### src/rtl/seq_pkg.sv
// seq_pkg: shared definitions for the sequence loader.
//   BASE_LEN        default bits per encoded base
//   BASE_N..BASE_T  one-hot base codes ('N' is all zeros)
//   loader_state_t  loader FSM states (FILL, HOLD)
package seq_pkg;

  localparam int BASE_LEN = 4;

  localparam logic [BASE_LEN-1:0] BASE_N = 4'b0000;
  localparam logic [BASE_LEN-1:0] BASE_A = 4'b0001;
  localparam logic [BASE_LEN-1:0] BASE_C = 4'b0010;
  localparam logic [BASE_LEN-1:0] BASE_G = 4'b0100;
  localparam logic [BASE_LEN-1:0] BASE_T = 4'b1000;

  typedef enum logic {
    FILL = 1'b0,
    HOLD = 1'b1
  } loader_state_t;

endpackage

### src/rtl/base_encoder.sv
// base_encoder: combinational ASCII to base-code mapper.
//   ascii_i  8-bit ASCII character
//   code_o   BASE_LEN-bit code; A/C/G/T in either case map to their one-hot
//            code, every other character maps to 'N' (all zeros)
module base_encoder
  import seq_pkg::*;
(
  input  logic [7:0]          ascii_i,
  output logic [BASE_LEN-1:0] code_o
);

  always_comb begin
    code_o = BASE_N;
    unique case (ascii_i)
      8'h41, 8'h61: code_o = BASE_A;  // 'A' / 'a'
      8'h43, 8'h63: code_o = BASE_C;  // 'C' / 'c'
      8'h47, 8'h67: code_o = BASE_G;  // 'G' / 'g'
      8'h54, 8'h74: code_o = BASE_T;  // 'T' / 't'
      default:      code_o = BASE_N;
    endcase
  end

endmodule

### src/rtl/seq_loader.sv
// seq_loader: packs a valid/ready stream of bases into a flat memory image.
// Optional feature macro: SEQ_LOADER_ASCII_EN (8-bit ASCII input, mapped by
// base_encoder); otherwise in_base is a BASE_LEN-bit code written verbatim.
//
// Ports:
//   clk, rst      single clock, synchronous active-high reset
//   in_valid/in_ready/in_base/in_last   input base stream
//   memory        packed image, slot k at [k*BASE_LEN +: BASE_LEN]
//   mem_valid     image complete and stable (HOLD state)
//   seq_len       number of bases written (0..ACTUAL_MEM)
//   truncated     capacity reached without in_last
//   release_mem   downstream done with the image (honoured in HOLD only)
//
// Handshake: a beat transfers on a rising edge where in_valid && in_ready.
// in_ready depends only on registered state, never on in_valid, so the
// source may hold a beat indefinitely while in_ready is low.
module seq_loader #(
  parameter int BASE_LEN   = seq_pkg::BASE_LEN,
  parameter int ACTUAL_MEM = 32,
  parameter int MEM_LEN    = ACTUAL_MEM * BASE_LEN,
  parameter int INDICE_LEN = $clog2(ACTUAL_MEM),
`ifdef SEQ_LOADER_ASCII_EN
  localparam int IN_W      = 8
`else
  localparam int IN_W      = BASE_LEN
`endif
) (
  input  logic                  clk,
  input  logic                  rst,
  input  logic                  in_valid,
  output logic                  in_ready,
  input  logic [IN_W-1:0]       in_base,
  input  logic                  in_last,
  output logic [MEM_LEN-1:0]    memory,
  output logic                  mem_valid,
  output logic [INDICE_LEN:0]   seq_len,
  output logic                  truncated,
  input  logic                  release_mem
);

  import seq_pkg::*;

  loader_state_t           state_q, state_d;
  logic [INDICE_LEN-1:0]   wr_ptr_q, wr_ptr_d;
  logic [INDICE_LEN:0]     seq_len_q, seq_len_d;
  logic                    truncated_q, truncated_d;
  logic [MEM_LEN-1:0]      memory_q, memory_d;
  logic [BASE_LEN-1:0]     enc_base;
  logic                    accept;
  logic                    last_slot;

`ifdef SEQ_LOADER_ASCII_EN
  base_encoder u_base_encoder (
    .ascii_i (in_base),
    .code_o  (enc_base)
  );
`else
  assign enc_base = in_base;
`endif

  assign accept    = (state_q == FILL) && in_valid;
  assign last_slot = (wr_ptr_q == INDICE_LEN'(ACTUAL_MEM - 1));

  always_comb begin
    state_d     = state_q;
    wr_ptr_d    = wr_ptr_q;
    seq_len_d   = seq_len_q;
    truncated_d = truncated_q;
    memory_d    = memory_q;
    unique case (state_q)
      FILL: begin
        if (accept) begin
          memory_d[int'(wr_ptr_q) * BASE_LEN +: BASE_LEN] = enc_base;
          seq_len_d = seq_len_q + (INDICE_LEN + 1)'(1);
          // On the last slot the pointer is parked instead of wrapping;
          // HOLD is entered on this same beat.
          if (!last_slot) begin
            wr_ptr_d = wr_ptr_q + INDICE_LEN'(1);
          end
          if (in_last || last_slot) begin
            state_d     = HOLD;
            truncated_d = last_slot && !in_last;
          end
        end
      end
      HOLD: begin
        if (release_mem) begin
          state_d     = FILL;
          wr_ptr_d    = '0;
          seq_len_d   = '0;
          truncated_d = 1'b0;
          memory_d    = '0;
        end
      end
      default: state_d = FILL;
    endcase
  end

  always_ff @(posedge clk) begin
    if (rst) begin
      state_q     <= FILL;
      wr_ptr_q    <= '0;
      seq_len_q   <= '0;
      truncated_q <= 1'b0;
      memory_q    <= '0;
    end else begin
      state_q     <= state_d;
      wr_ptr_q    <= wr_ptr_d;
      seq_len_q   <= seq_len_d;
      truncated_q <= truncated_d;
      memory_q    <= memory_d;
    end
  end

  // Both handshake outputs are pure decodes of the state register.
  assign in_ready  = (state_q == FILL);
  assign mem_valid = (state_q == HOLD);
  assign memory    = memory_q;
  assign seq_len   = seq_len_q;
  assign truncated = truncated_q;

endmodule

### config.mk
export PLATFORM = ihp-sg13g2
export DESIGN_NAME = seq_loader
export DESIGN_NICKNAME = d
export VERILOG_FILES = /design/src/rtl/seq_pkg.sv /design/src/rtl/base_encoder.sv /design/src/rtl/seq_loader.sv
export SDC_FILE = /design/constraint.sdc
export NUM_CORES = 1
export LEC_CHECK = 0
export ABC_AREA = 1
export BUFFER_PORTS_ARGS = -buffer_cell sg13g2_buf_2
export CORE_UTILIZATION = 50
export CTS_CLUSTER_SIZE = 5
export DETAILED_ROUTE_END_ITERATION = 8
export GPL_ROUTABILITY_DRIVEN = 1
export PLACE_DENSITY = 0.8
export SLEW_MARGIN = 5
export SYNTH_ARGS = -nofsm -noshare
export SYNTH_HDL_FRONTEND = slang
export SYNTH_SLANG_ARGS = --single-unit
### constraint.sdc
create_clock -name clk -period 1.21 [get_ports clk]
set_input_delay 0.121 -clock clk [delete_from_list [all_inputs] [get_ports clk]]
set_output_delay 0.121 -clock clk [all_outputs]
set_load 0.01 [all_outputs]
# After elaboration in Yosys (flattened, before gate mapping)
# Cells that the tools add are included.
[word_totals]
register_bits = 141
[classes]
mux = 19
addsub = 3
n_shift = 2
reduce_logical = 7
eq_ne = 5
bitwise = 1
[op_table]
columns = ["cell", "count"]
rows = [
  ["128-bit 2-to-1 mux", 2],
  ["128-bit case mux with 2 select lines", 1],
  ["128-bit bitwise mux", 1],
  ["4-bit by 33-bit variable shift with 128-bit output (first input constant)", 1],
  ["4-bit by 33-bit variable part select with 128-bit output", 1],
  ["7-bit negation with 33-bit output", 1],
  ["5-bit 2-to-1 mux", 3],
  ["6-bit 2-to-1 mux", 2],
  ["6-bit case mux with 2 select lines", 1],
  ["5-bit case mux with 2 select lines", 1],
  ["6-bit by 1-bit adder with 6-bit output (second input constant)", 1],
  ["1-bit 2-to-1 mux", 6],
  ["3-bit AND reduction", 2],
  ["5-bit by 1-bit adder with 5-bit output (second input constant)", 1],
  ["5-bit == test (second input constant)", 1],
  ["2-bit by 1-bit inequality test with 1-bit output (second input constant)", 2],
  ["2-bit inequality test (second input constant)", 2],
  ["1-bit case mux with 2 select lines", 2],
  ["1-bit logical AND", 2],
  ["2-bit AND reduction", 1],
  ["1-bit zero test", 1],
  ["1-bit logical OR", 1],
  ["1-bit NOT", 1],
]

# Logic depth before layout (Yosys ltp)
# Gate-level depths: netlist of run 1.
[logic_depth]
depth_word = 5
ltp_mapped = 11
depth_no_buf = 10

# Worst setup path after synthesis of run 1
# Ideal clock, no wire load.
[synth_timing]
kind = "register to register"
from = "register wr_ptr_q[3]"
to = "register memory_q[72] (netlist: memory[72])"
synth_period_minus_slack_ns = 1.127
path_slack_ns = 0.083
stages_incl_launch_ff = 10
t_arrival_ns = 1.001
setup_ns = 0.126
n_path_buf = 3
cell_sequence = "dfrbpq_1 inv_2 nand3_1 buf_4 nand2_1 buf_8 buf_1 nor3_1 nand2_1 a21oi_1"
[synth_between]
elab_chain_len = 5
elab_cells_between_ends = 6
classes_between = "1 x add/sub; 2 x shift; 3 x mux"
[synth_rtl]
columns = ["item", "line_no", "rtl"]
rows = [
  ["from (decl)", "seq_loader.sv:44", "logic [INDICE_LEN-1:0] wr_ptr_q, wr_ptr_d;"],
  ["from (signal assigned)", "seq_loader.sv:108", "wr_ptr_q <= wr_ptr_d;"],
  ["7-bit negation with 33-bit output (*)", "seq_loader.sv:73", "memory_d[int'(wr_ptr_q) * BASE_LEN +: BASE_LEN] = enc_base;"],
  ["4-bit by 33-bit variable part select with 128-bit output or 4-bit by 33-bit variable shift with 128-bit output (tied branches)", "seq_loader.sv:73", ""],
  ["128-bit bitwise mux (*)", "seq_loader.sv:73", ""],
  ["128-bit 2-to-1 mux (*)", "seq_loader.sv:72", "if (accept) begin"],
  ["128-bit case mux with 2 select lines (*)", "seq_loader.sv:70", "unique case (state_q)"],
  ["to (signal assigned)", "seq_loader.sv:111", "memory_q <= memory_d;"],
  ["to (decl)", "seq_loader.sv:47", "logic [MEM_LEN-1:0] memory_q, memory_d;"],
]
# Mark *: on every way between the ends. The rest lies on a longest branch, timed or not. The select of a mux whose other input is x is not followed.
# A chain may end at the register's enable or synchronous reset.

# Worst setup path in the final report of run 1
[layout_timing]
from = "register wr_ptr_q[1]"
to = "register memory_q[74] (netlist: memory[74])"
# Same word-level chain as after synthesis.

==> flow_summary.yaml, run 1 <==
place:
  port_buffers: 145
  pre_cts_ws_ns: -0.167
  place.gp.congestion: 0.529
  dp_hpwl_um: 22800
logic_synthesis:
  synth_area_per_cell_um2: 15.3
  synth.distinct_cells: 27
  netlist_instances: 818
  synth_top_area_share_pct: 55.2
  ys_seq_area_share_pct: 55.2
  synthTopCellsByArea: "dfrbpq_1, nand2_1, a21oi_1, nor2_1, nor3_1"
  synth-seq-cells: 141
  synth_warnings: 1
  synth_area_leader_cell: "dfrbpq_1"
  synth_area_mm2: 0.0125
timing:
  drv_fanout: 1
  rsz0062_at_grt: "true"
  setup_viol: 82
  maxSlewHeadroom_pct: 89.2
  max_freq_ghz: 0.733
  worst_slack_ns: -0.154
  fin_worst_skew_ns: 0.00335
  tightestPinTransition_ns: 0.270
  period_minus_slack_ns: 1.36
  final_max_slew_viol_count: 0
  hold_viol_final: 0
  min_period_over_period_pct: 113
  hold_slack_ns: 0.101
worst_setup_path:
  cp-end-kind: "register"
  r2r_end: "memory[74]$_SDFFE_PP0P_"
  crit_path_end: "memory[74]$_SDFFE_PP0P_"
  worst-r2r-cell-count: 11
  crit_fanout: 5
  startpoint_type: "register"
  rr_startpoint: "wr_ptr_q[1]$_SDFFE_PP0P_"
  crit_type: "reg -> reg"
  rrSetupSlack_ns: -0.15
  cp.required_ns: 1.44
  cp.arrival_ns: 1.59
  startpoint: "wr_ptr_q[1]$_SDFFE_PP0P_"
pwr:
  p_sw_w: 0.00234
  design_power_total_w: 0.0131
  clkPwrFrac_pct: 43.4
  swShare_pct: 17.9
  p_leak_nw: 500
  vdd_drop_max_mv: 17.6
  p_comb_share_pct: 7.6
  p_seq_share_pct: 49.0
  p_per_area_mw_per_mm2: 698
  intPower_w: 0.0107
die:
  io_pins: 146
  dieWidth_um: 193
  dieArea_mm2: 0.0374
  num_rows: 41
  n_tap_cell: 0
  die-height_um: 193
  start_util_pct: 51.2
  core-area_mm2: 0.0245
clock_network:
  clkSlewWorstSetupHoldPaths_ns: 0.03
  cts_root_buf: "buf_8"
  clkSinkCount: 141
  numCtsBuffers: 49
  h-tree-depth: 5
  cts_tree: "built"
  clock_latency_ns: 0.37
  cts_buffer_depth: 3
detailed_routing:
  drt_iter0_markers: 509
  totalWireLength_um: 32100
  routed-wl-metal4_um: 1250
  drc: 0
  wl_per_cell_um: 25.1
  antenna_left: 0
  wirelength_metal2_um: 17800
  metal3WireLength_um: 13000
  firstDrtPassIters: 4
  vias: 7033
  vias_per_cell: 5.50
global_routing:
  antenna_found_initial: 0
  grt_start_max_net_pins: 17
  grt-ovfl-total: 0
  grt_pass1_wl_um: 45700
  grt_pass1_vias: 6924
  grt_usage_pct: 10.6
finish:
  utilization_pct: 76.5
  drive_gt1_share_pct: 38.3
  nets: 1277
  fillCellCount: 1058
  antennaDiodeCount: 0
  area_delta_synth_final_pct: 49.5
worst_hold_path:
  hp-class: "in -> reg"
status:
  status: "finished with violations"
  failed_checks: "max-fanout violations, negative setup slack"
flow_run:
  maxCapViolations: 0
==> cell families (layout without fill, tap and decap cells) <==
logic type / after synthesis / in the layout / synth area share [%]
other: 1 / 141 / 0.0580
flip-flops: 141 / 141 / 55.2
buffers and inverters: 79 / 400 / 4.98
AO/OA/AOI/OAI: 158 / 158 / 11.9
AND/OR/NAND/NOR: 439 / 439 / 27.9
==> how the worst min path moves through the flow <==
stage	from	end	slack, ns	depth (start not counted)
3_3_place_gp	seq_len[2]$_SDFFE_PP0P_	seq_len[2]$_SDFFE_PP0P_	0.29	2
5_1_grt	release_mem	wr_ptr_q[4]$_SDFFE_PP0P_	0.10	5
6_report	rst	memory[126]$_SDFFE_PP0P_	0.10	3
2_1_floorplan	in_base[0]	memory[0]$_SDFFE_PP0P_	0.23	2
3_5_place_dp	memory[54]$_SDFFE_PP0P_	memory[54]$_SDFFE_PP0P_	0.30	2
4_1_cts	rst	memory[102]$_SDFFE_PP0P_	0.07	3
==> power groups by stage <==
stage	combinational, W	clock (W)	sequential, W
2_1_floorplan	0.000402	0	0.00646
3_3_place_gp	0.000649	0	0.00645
3_5_place_dp	0.000660	0	0.00645
4_1_cts	0.000718	0.00569	0.00640
5_1_grt	0.00107	0.00590	0.00641
6_report	0.000995	0.00567	0.00640
==> layout make-up <==
class,count,area [um2],area share [%]
repair buffers,298,3040,16.2
clock buffers,49,1500,8.04
clock inverters,13,70.8,0.378
flip-flops and latches,141,6920,36.9
multi-input cells,597,5900,31.5
inverters,40,267,1.42
tie cells,141,1020,5.47
==> routing by layer <==
layer | up-vias | global-route usage [%] | share of wire [%]
Metal1 | 3576 | - | -
Metal2 | 3257 | 27.1 | 56
Metal3 | 200 | 16.2 | 41
Metal4 | 0 | 0.178 | 3.9
Metal5 | - | 0 | 0
==> registers in the layout, indices dropped and copies added (netlist names) <==
signal,cells
wr_ptr_q,5
seq_len,6
truncated,1
memory,128
mem_valid,1
==> cells in the mapped netlist <==
cell type / instances
nor2_1: 84
a21oi_2: 1
a221oi_1: 1
nand2_2: 13
nor2b_1: 9
nand4_1: 5
inv_1: 34
buf_1: 18
nor2b_2: 1
nand2b_1: 25
and3_1: 2
inv_2: 4
nor2_2: 6
buf_8: 2
buf_4: 7
nor3_1: 55
tiehi: 1
a21oi_1: 116
inv_4: 2
nand3_1: 11
buf_2: 12
and2_1: 1
o21ai_1: 12
nand2_1: 225
dfrbpq_1: 141
nor3_2: 2
a22oi_1: 28
==> critical path, stage by stage, from the launching register on <==
cell and delay, ns:
dfrbpq_2 0.21, nor2_2 0.10, nand3_1 0.12, buf_4 0.13
nand2_2 0.04, nand3_1 0.11, buf_8 0.12, buf_2 0.08
buf_8 0.07, nand2_2 0.06, nand2_1 0.08, a21oi_1 0.11
==> metrics by stage <==
| stage | instance area [um2] | instances | TNS, ns |
|---|---|---|---|
| 3_3_place_gp | 15500 | 1177 | -2.63 |
| 5_1_grt | 18700 | 1279 | -15.26 |
| 3_5_place_dp | 15500 | 1177 | -5.54 |
| 4_1_cts | 17300 | 1250 | -0.171 |
| 6_report | 18700 | 1279 | -4.85 |
| 2_1_floorplan | 13500 | 958 | 0 |
==> what timing repair did <==
item | 4_1_cts | 5_1_grt
endpoints found under the hold margin | 7 | 0
pin swaps | 8 | 44
gates resized for setup | 33 | 229
setup buffers | 4 | 31
setup endpoints to repair | 121 | 133
hold buffers | 7 | 0
==> layout by cell type (no fill, tap or decap) <==
| cell | count |
|---|---|
| a22oi_1 | 28 |
| nand2_2 | 76 |
| nand4_1 | 5 |
| nor2_2 | 40 |
| o21ai_1 | 12 |
| nand2_1 | 162 |
| buf_4 | 10 |
| buf_16 | 18 |
| nor3_1 | 6 |
| inv_1 | 34 |
| buf_2 | 176 |
| tiehi | 141 |
| nor2b_1 | 6 |
| nand2b_1 | 25 |
| dlygate4sd3_1 | 7 |
| dfrbpq_1 | 136 |
| inv_2 | 15 |
| a221oi_1 | 1 |
| buf_8 | 54 |
| nor3_2 | 51 |
| nand3_1 | 11 |
| a21oi_2 | 37 |
| nor2b_2 | 4 |
| nor2_1 | 50 |
| inv_4 | 4 |
| buf_1 | 82 |
| and3_1 | 2 |
| a21oi_1 | 80 |
| and2_1 | 1 |
| dfrbpq_2 | 5 |
Note: power is estimated with default switching activity, not from simulation.
==> run 2: changes to the inputs <==
Settings changed: TNS_END_PERCENT set to 5.
==> run 2 against run 1 <==
The run still ends with max-fanout violations, negative setup slack unresolved. Critical path depth down 1. Sequential share of layout area is 2.5 points higher. Power decreased by 1.9%. Global-route usage hardly changed. Hold slack lost 0.0078 ns. Critical endpoint is now memory[7]$_SDFFE_PP0P_. Via count decreased by 3.6%. Flip-flop and latch count unchanged. Design area fell by 6.4%. Clock-buffer cell count is the same. Die area unchanged.
==> flow_summary.yaml, run 2 (synthesis gave the netlist of run 1 again) <==
clock_network:
  clkSinkCount: 141
  cts_tree: "built"
  cts_buffer_depth: 3
  numCtsBuffers: 49
  cts_root_buf: "buf_8"
  clkSlewWorstSetupHoldPaths_ns: 0.03
  h-tree-depth: 5
  clock_latency_ns: 0.37
place:
  dp_hpwl_um: 22800
  port_buffers: 145
  place.gp.congestion: 0.529
  pre_cts_ws_ns: -0.167
worst_setup_path:
  path_cells: "nor2_2, nand3_1, nand2_1, nand3_1, buf_8, nand2_2, buf_1, nand2b_1, nand2_1, nor2_1"
  worst-r2r-cell-count: 10
  r2r_end: "memory[7]$_SDFFE_PP0P_"
  cp.required_ns: 1.46
  cpPeakStageDelay_ns: 0.21
  crit_family: "simple AND/OR/NAND/NOR gates"
  cpMaxStageDelayCell: "dfrbpq_2"
  crit_cells: 10
  cp_num_buf_inv: 2
  cp.arrival_ns: 1.53
  rr_startpoint: "wr_ptr_q[1]$_SDFFE_PP0P_"
  cp-end-kind: "register"
  crit_fanout: 8
  crit_type: "reg -> reg"
  rrSetupSlack_ns: -0.07
  startpoint_type: "register"
status:
  status: "finished with violations"
  failed_checks: "max-fanout violations, negative setup slack"
timing:
  min_period_over_period_pct: 106
  worst_slack_ns: -0.0744
  period_minus_slack_ns: 1.28
  setup_tns_ns: -2.79
  rsz0062_at_grt: "true"
  setup_viol: 98
  hold_viol_final: 0
  tightestPinTransition_ns: 0.287
  max_freq_ghz: 0.779
  drv_fanout: 1
  fin_worst_skew_ns: 0.00384
  maxSlewHeadroom_pct: 88.5
  final_max_slew_viol_count: 0
detailed_routing:
  antenna_left: 0
  drc: 0
  totalWireLength_um: 29900
  wl_per_cell_um: 23.8
  vias: 6779
  firstDrtPassIters: 5
  vias_per_cell: 5.39
  drt_iter0_markers: 496
finish:
  largest_reg_flops: 128
  nets: 1255
  antennaDiodeCount: 0
  fillCellCount: 1166
  mostFrequentLayoutCells: "nand2_1, buf_2, tiehi"
  area_delta_synth_final_pct: 39.9
  multi_input_area_mm2: 0.00519
  final_common_cell: "nand2_1"
  drive_gt1_share_pct: 25.0
  ff_latch_area_mm2: 0.00691
global_routing:
  grt_usage_pct: 10.6
  antenna_found_initial: 0
  grt_util_metal2_pct: 27.0
  grt.busiest_layer: "Metal2"
  grt_start_max_net_pins: 17
  use_metal3_pct: 16.2
  grt_pass1_wl_um: 45600
  metal4_usage_pct: 0.226
  grt-ovfl-total: 0
  grt_pass1_vias: 6929
die:
  n_tap_cell: 0
  start_util_pct: 51.2
  dieWidth_um: 193
  dieArea_mm2: 0.0374
  die-height_um: 193
  io_pins: 146
  core-area_mm2: 0.0245
  num_rows: 41
worst_hold_path:
  holdCritStartpoint: "rst"
  hp-class: "in -> reg"
  hold_end: "memory[102]$_SDFFE_PP0P_"
  whs_path_depth: 3
pwr:
  p_leak_nw: 546
  design_power_total_w: 0.0128
  vdd_drop_max_mv: 37.6
  p_per_area_mw_per_mm2: 732
flow_run:
  maxCapViolations: 0
[run 2: changes by cell type in the layout (fill, tap and decap cells not counted), sizes merged]
cell and change:
buf -22
[run 2: what timing repair did]
item,CTS,global route
endpoints found under the setup margin,121,134
gates resized for setup,30,32
setup buffers,4,7
endpoints found under the hold margin,7,0
hold buffers,7,0
pin swaps,8,9
cloned,0,0
[run 2: power by group]
group | internal (W) | switching, W
sequential | 0.00638 | 0.0000220
combinational | 0.000268 | 0.000507
clock | 0.00395 | 0.00170
total | 0.0106 | 0.00223
[run 2: routing by layer]
metal / wire [um] / vias to the layer above
Metal1: - / 3535
Metal2: 15900 / 3027
Metal3: 12500 / 213
Metal4: 1380 / 4
Metal5: 55 / -
[run 2: per-stage QoR]
| step | utilization, % | instance area [um2] | hold slack (ns) | std cells |
|---|---|---|---|---|
| final | 71.6 | 17500 | 0.0934 | 1257 |
| after floorplan | - | 13500 | 0.235 | 958 |
| after global routing | 71.6 | 17500 | 0.102 | 1257 |
| after global placement | 63.2 | 15500 | 0.291 | 1177 |
| after CTS | 70.7 | 17300 | 0.0736 | 1250 |
| after detailed placement | 63.2 | 15500 | 0.296 | 1177 |
[run 2: area by class of cell]
type	count	share of cell area [%]
Tie cell	141	5.84
Multi-Input combinational cell	597	29.6
Sequential cell	141	39.4
Inverter	40	1.41
Clock inverter	13	0.404
Clock buffer	49	8.58
Timing Repair Buffer	276	14.7
[run 2: worst max path at each step]
stage,startpoint,endpoint
final,wr_ptr_q[1]$_SDFFE_PP0P_,memory[7]$_SDFFE_PP0P_
after global routing,wr_ptr_q[1]$_SDFFE_PP0P_,memory[7]$_SDFFE_PP0P_
after CTS,wr_ptr_q[0]$_SDFFE_PP0P_,memory[5]$_SDFFE_PP0P_
after detailed placement,wr_ptr_q[1]$_SDFFE_PP0P_,memory[33]$_SDFFE_PP0P_
after global placement,wr_ptr_q[3]$_SDFFE_PP0P_,memory[32]$_SDFFE_PP0P_
after floorplan,wr_ptr_q[3]$_SDFFE_PP0P_,memory[72]$_SDFFE_PP0P_
[run 2: worst reg2reg max path, stage by stage, from the launching register on]
cell and delay [ns]:
dfrbpq_2 0.21, nor2_2 0.12, nand3_1 0.16, nand2_1 0.09, nand3_1 0.15, buf_8 0.14
nand2_2 0.08, buf_1 0.08, nand2b_1 0.06, nand2_1 0.04, nor2_1 0.04
==> run 3: changes to the inputs <==
--- a/config.mk
+++ b/config.mk
@@ -12,5 +12,5 @@
 export DETAILED_ROUTE_END_ITERATION = 8
 export GPL_ROUTABILITY_DRIVEN = 1
-export PLACE_DENSITY = 0.8
+export PLACE_DENSITY = 0.85
 export SLEW_MARGIN = 5
 export SYNTH_ARGS = -nofsm -noshare
==> constraint.sdc (replaced) <==
create_clock -name clk -period 1.21 [get_ports clk]
set_input_delay 0.121 -clock clk [delete_from_list [all_inputs] [get_ports clk]]
set_output_delay 0.121 -clock clk [all_outputs]
set_load 0.005 [all_outputs]
==> run 3 against run 2 <==
The run still ends with max-fanout violations, negative setup slack unresolved. Fmax down 4.3%. Clock-buffer cell count unchanged. Via count up 3.3%. Hold slack better by 0.077 ns. Die area stayed put. Combinational power is 11% higher. Global-route usage increased by 0.32 points. Routed wire length rose by 3.9%. Clock power barely moved. Cell count rose by 0.24%. Setup slack lost 0.057 ns. Largest cell class unchanged.
==> flow_summary.yaml, run 3 (synthesis gave the netlist of run 1 again) <==
timing:
  fin_worst_skew_ns: 0.00697
  maxSlewHeadroom_pct: 89.6
  drv_fanout: 1
  final_max_slew_viol_count: 0
  min_period_over_period_pct: 111
  tightestPinTransition_ns: 0.260
  hold_viol_final: 0
  rsz0062_at_grt: "true"
  max_freq_ghz: 0.745
  worst_slack_ns: -0.131
  setup_viol: 123
  period_minus_slack_ns: 1.34
worst_setup_path:
  worst-r2r-cell-count: 9
  cp.arrival_ns: 1.59
  crit_type: "reg -> reg"
  cp.required_ns: 1.46
  rr_startpoint: "wr_ptr_q[1]$_SDFFE_PP0P_"
  cp-end-kind: "register"
  crit_fanout: 8
  rrSetupSlack_ns: -0.13
  r2r_end: "memory[24]$_SDFFE_PP0P_"
  startpoint_type: "register"
finish:
  final_common_cell: "nand2_1"
  fillCellCount: 1051
  nets: 1258
  fin_cells: 1260
  largest_reg_flops: 128
  mostFrequentLayoutCells: "nand2_1, buf_2, tiehi"
  antennaDiodeCount: 0
  drive_gt1_share_pct: 30.4
  area_delta_synth_final_pct: 43.7
place:
  dp_hpwl_um: 23100
  port_buffers: 145
  pre_cts_ws_ns: -0.101
  place.gp.congestion: 0.525
  dp.cells: 1179
pwr:
  design_power_total_w: 0.0129
  intPower_w: 0.0106
  vdd_drop_max_mv: 9.54
  p_leak_nw: 539
  p_per_area_mw_per_mm2: 717
  p_seq_share_pct: 49.6
  swShare_pct: 17.5
  p_comb_share_pct: 6.6
  clkPwrFrac_pct: 43.7
  p_sw_w: 0.00226
global_routing:
  grt_start_max_net_pins: 17
  grt_pass1_wl_um: 46700
  grt_pass1_vias: 6924
  grt-ovfl-total: 0
  antenna_found_initial: 0
  grt_usage_pct: 10.9
detailed_routing:
  wl_per_cell_um: 24.6
  drt_iter0_markers: 572
  vias_per_cell: 5.56
  antenna_left: 0
  firstDrtPassIters: 5
  totalWireLength_um: 31000
  drc: 0
  wirelength_metal2_um: 16500
  routed-wl-metal4_um: 1820
  vias: 7005
  metal3WireLength_um: 12700
clock_network:
  clkSlewWorstSetupHoldPaths_ns: 0.03
  cts_root_buf: "buf_8"
  cts_tree: "built"
  clkSinkCount: 141
  cts_buffer_depth: 3
  numCtsBuffers: 49
  clock_latency_ns: 0.37
  h-tree-depth: 5
die:
  core-area_mm2: 0.0245
  dieArea_mm2: 0.0374
  die-height_um: 193
  dieWidth_um: 193
  io_pins: 146
  num_rows: 41
  n_tap_cell: 0
  start_util_pct: 51.2
worst_hold_path:
  whs_path_depth: 6
  hold_end: "seq_len[1]$_SDFFE_PP0P_"
  hp-class: "in -> reg"
  holdCritStartpoint: "release_mem"
flow_run:
  maxCapViolations: 0
status:
  failed_checks: "max-fanout violations, negative setup slack"
  status: "finished with violations"
## run 3: changes by cell type in the layout (fill, tap and decap cells not counted), sizes merged
cell  change
buf       +3
## run 3: worst max path at each step
stage,start,to,slack (ns),cells after the start
after floorplan,wr_ptr_q[3]$_SDFFE_PP0P_,memory[72]$_SDFFE_PP0P_,0.08,9
after global placement,mem_valid$_SDFF_PP0_,memory[91]$_SDFFE_PP0P_,-0.07,7
after detailed placement,mem_valid$_SDFF_PP0_,memory[74]$_SDFFE_PP0P_,-0.10,9
after CTS,wr_ptr_q[0]$_SDFFE_PP0P_,memory[45]$_SDFFE_PP0P_,-0.03,8
after global routing,wr_ptr_q[0]$_SDFFE_PP0P_,memory[27]$_SDFFE_PP0P_,-0.19,9
final,wr_ptr_q[1]$_SDFFE_PP0P_,memory[24]$_SDFFE_PP0P_,-0.13,9
## run 3: metrics by stage
| stage | setup TNS, ns | utilization (%) | instance area [um2] | hold WS [ns] |
|---|---|---|---|---|
| 6_report | -8.01 | 73.5 | 18000 | 0.171 |
| 3_3_place_gp | -1.97 | 63.2 | 15500 | 0.290 |
| 5_1_grt | -17.49 | 73.5 | 18000 | 0.160 |
| 2_1_floorplan | 0 | - | 13500 | 0.235 |
| 3_5_place_dp | -3.69 | 63.2 | 15500 | 0.294 |
| 4_1_cts | -0.271 | 71.2 | 17400 | 0.133 |
## run 3: critical path: stages (launching register included)
cell and delay (ns):
dfrbpq_2 0.20, nor2_2 0.12, nand3_1 0.21, nand2_2 0.07, nand3_1 0.15, buf_1 0.15, nand2_2 0.10, buf_1 0.10
a21oi_1 0.04, nor2_1 0.07
## run 3: cell type report
class | count | area (um2) | share of cell area [%]
clock buffer | 49 | 1500 | 8.36
clock inverter | 13 | 70.8 | 0.393
inverter | 40 | 259 | 1.44
multi-input combinational | 597 | 5500 | 30.5
sequential | 141 | 6910 | 38.4
tie | 141 | 1020 | 5.69
timing repair buffer | 279 | 2730 | 15.2
## run 3: power groups by stage
stage | combinational [W] | sequential, W | clock, W
floorplan | 0.000402 | 0.00645 | 0
global placement | 0.000633 | 0.00645 | 0
detailed placement | 0.000646 | 0.00645 | 0
CTS | 0.000726 | 0.00640 | 0.00568
global route | 0.000934 | 0.00640 | 0.00592
finish | 0.000857 | 0.00640 | 0.00565
## run 3: what timing repair did
item,in CTS,in global routing
hold buffers,7,0
resized for setup,44,102
setup buffers,3,9
setup endpoints to repair,96,135
pin swaps,8,27
endpoints found under the hold margin,7,0
## run 3: metal layers
metal / vias up / part of all wire [%] / GRT usage, %
Metal1: 3544 / - / -
Metal4: 4 / 5.9 / 0.464
Metal5: - / 0.026 / 0
Metal2: 3166 / 53 / 28.1
Metal3: 291 / 41 / 16.3
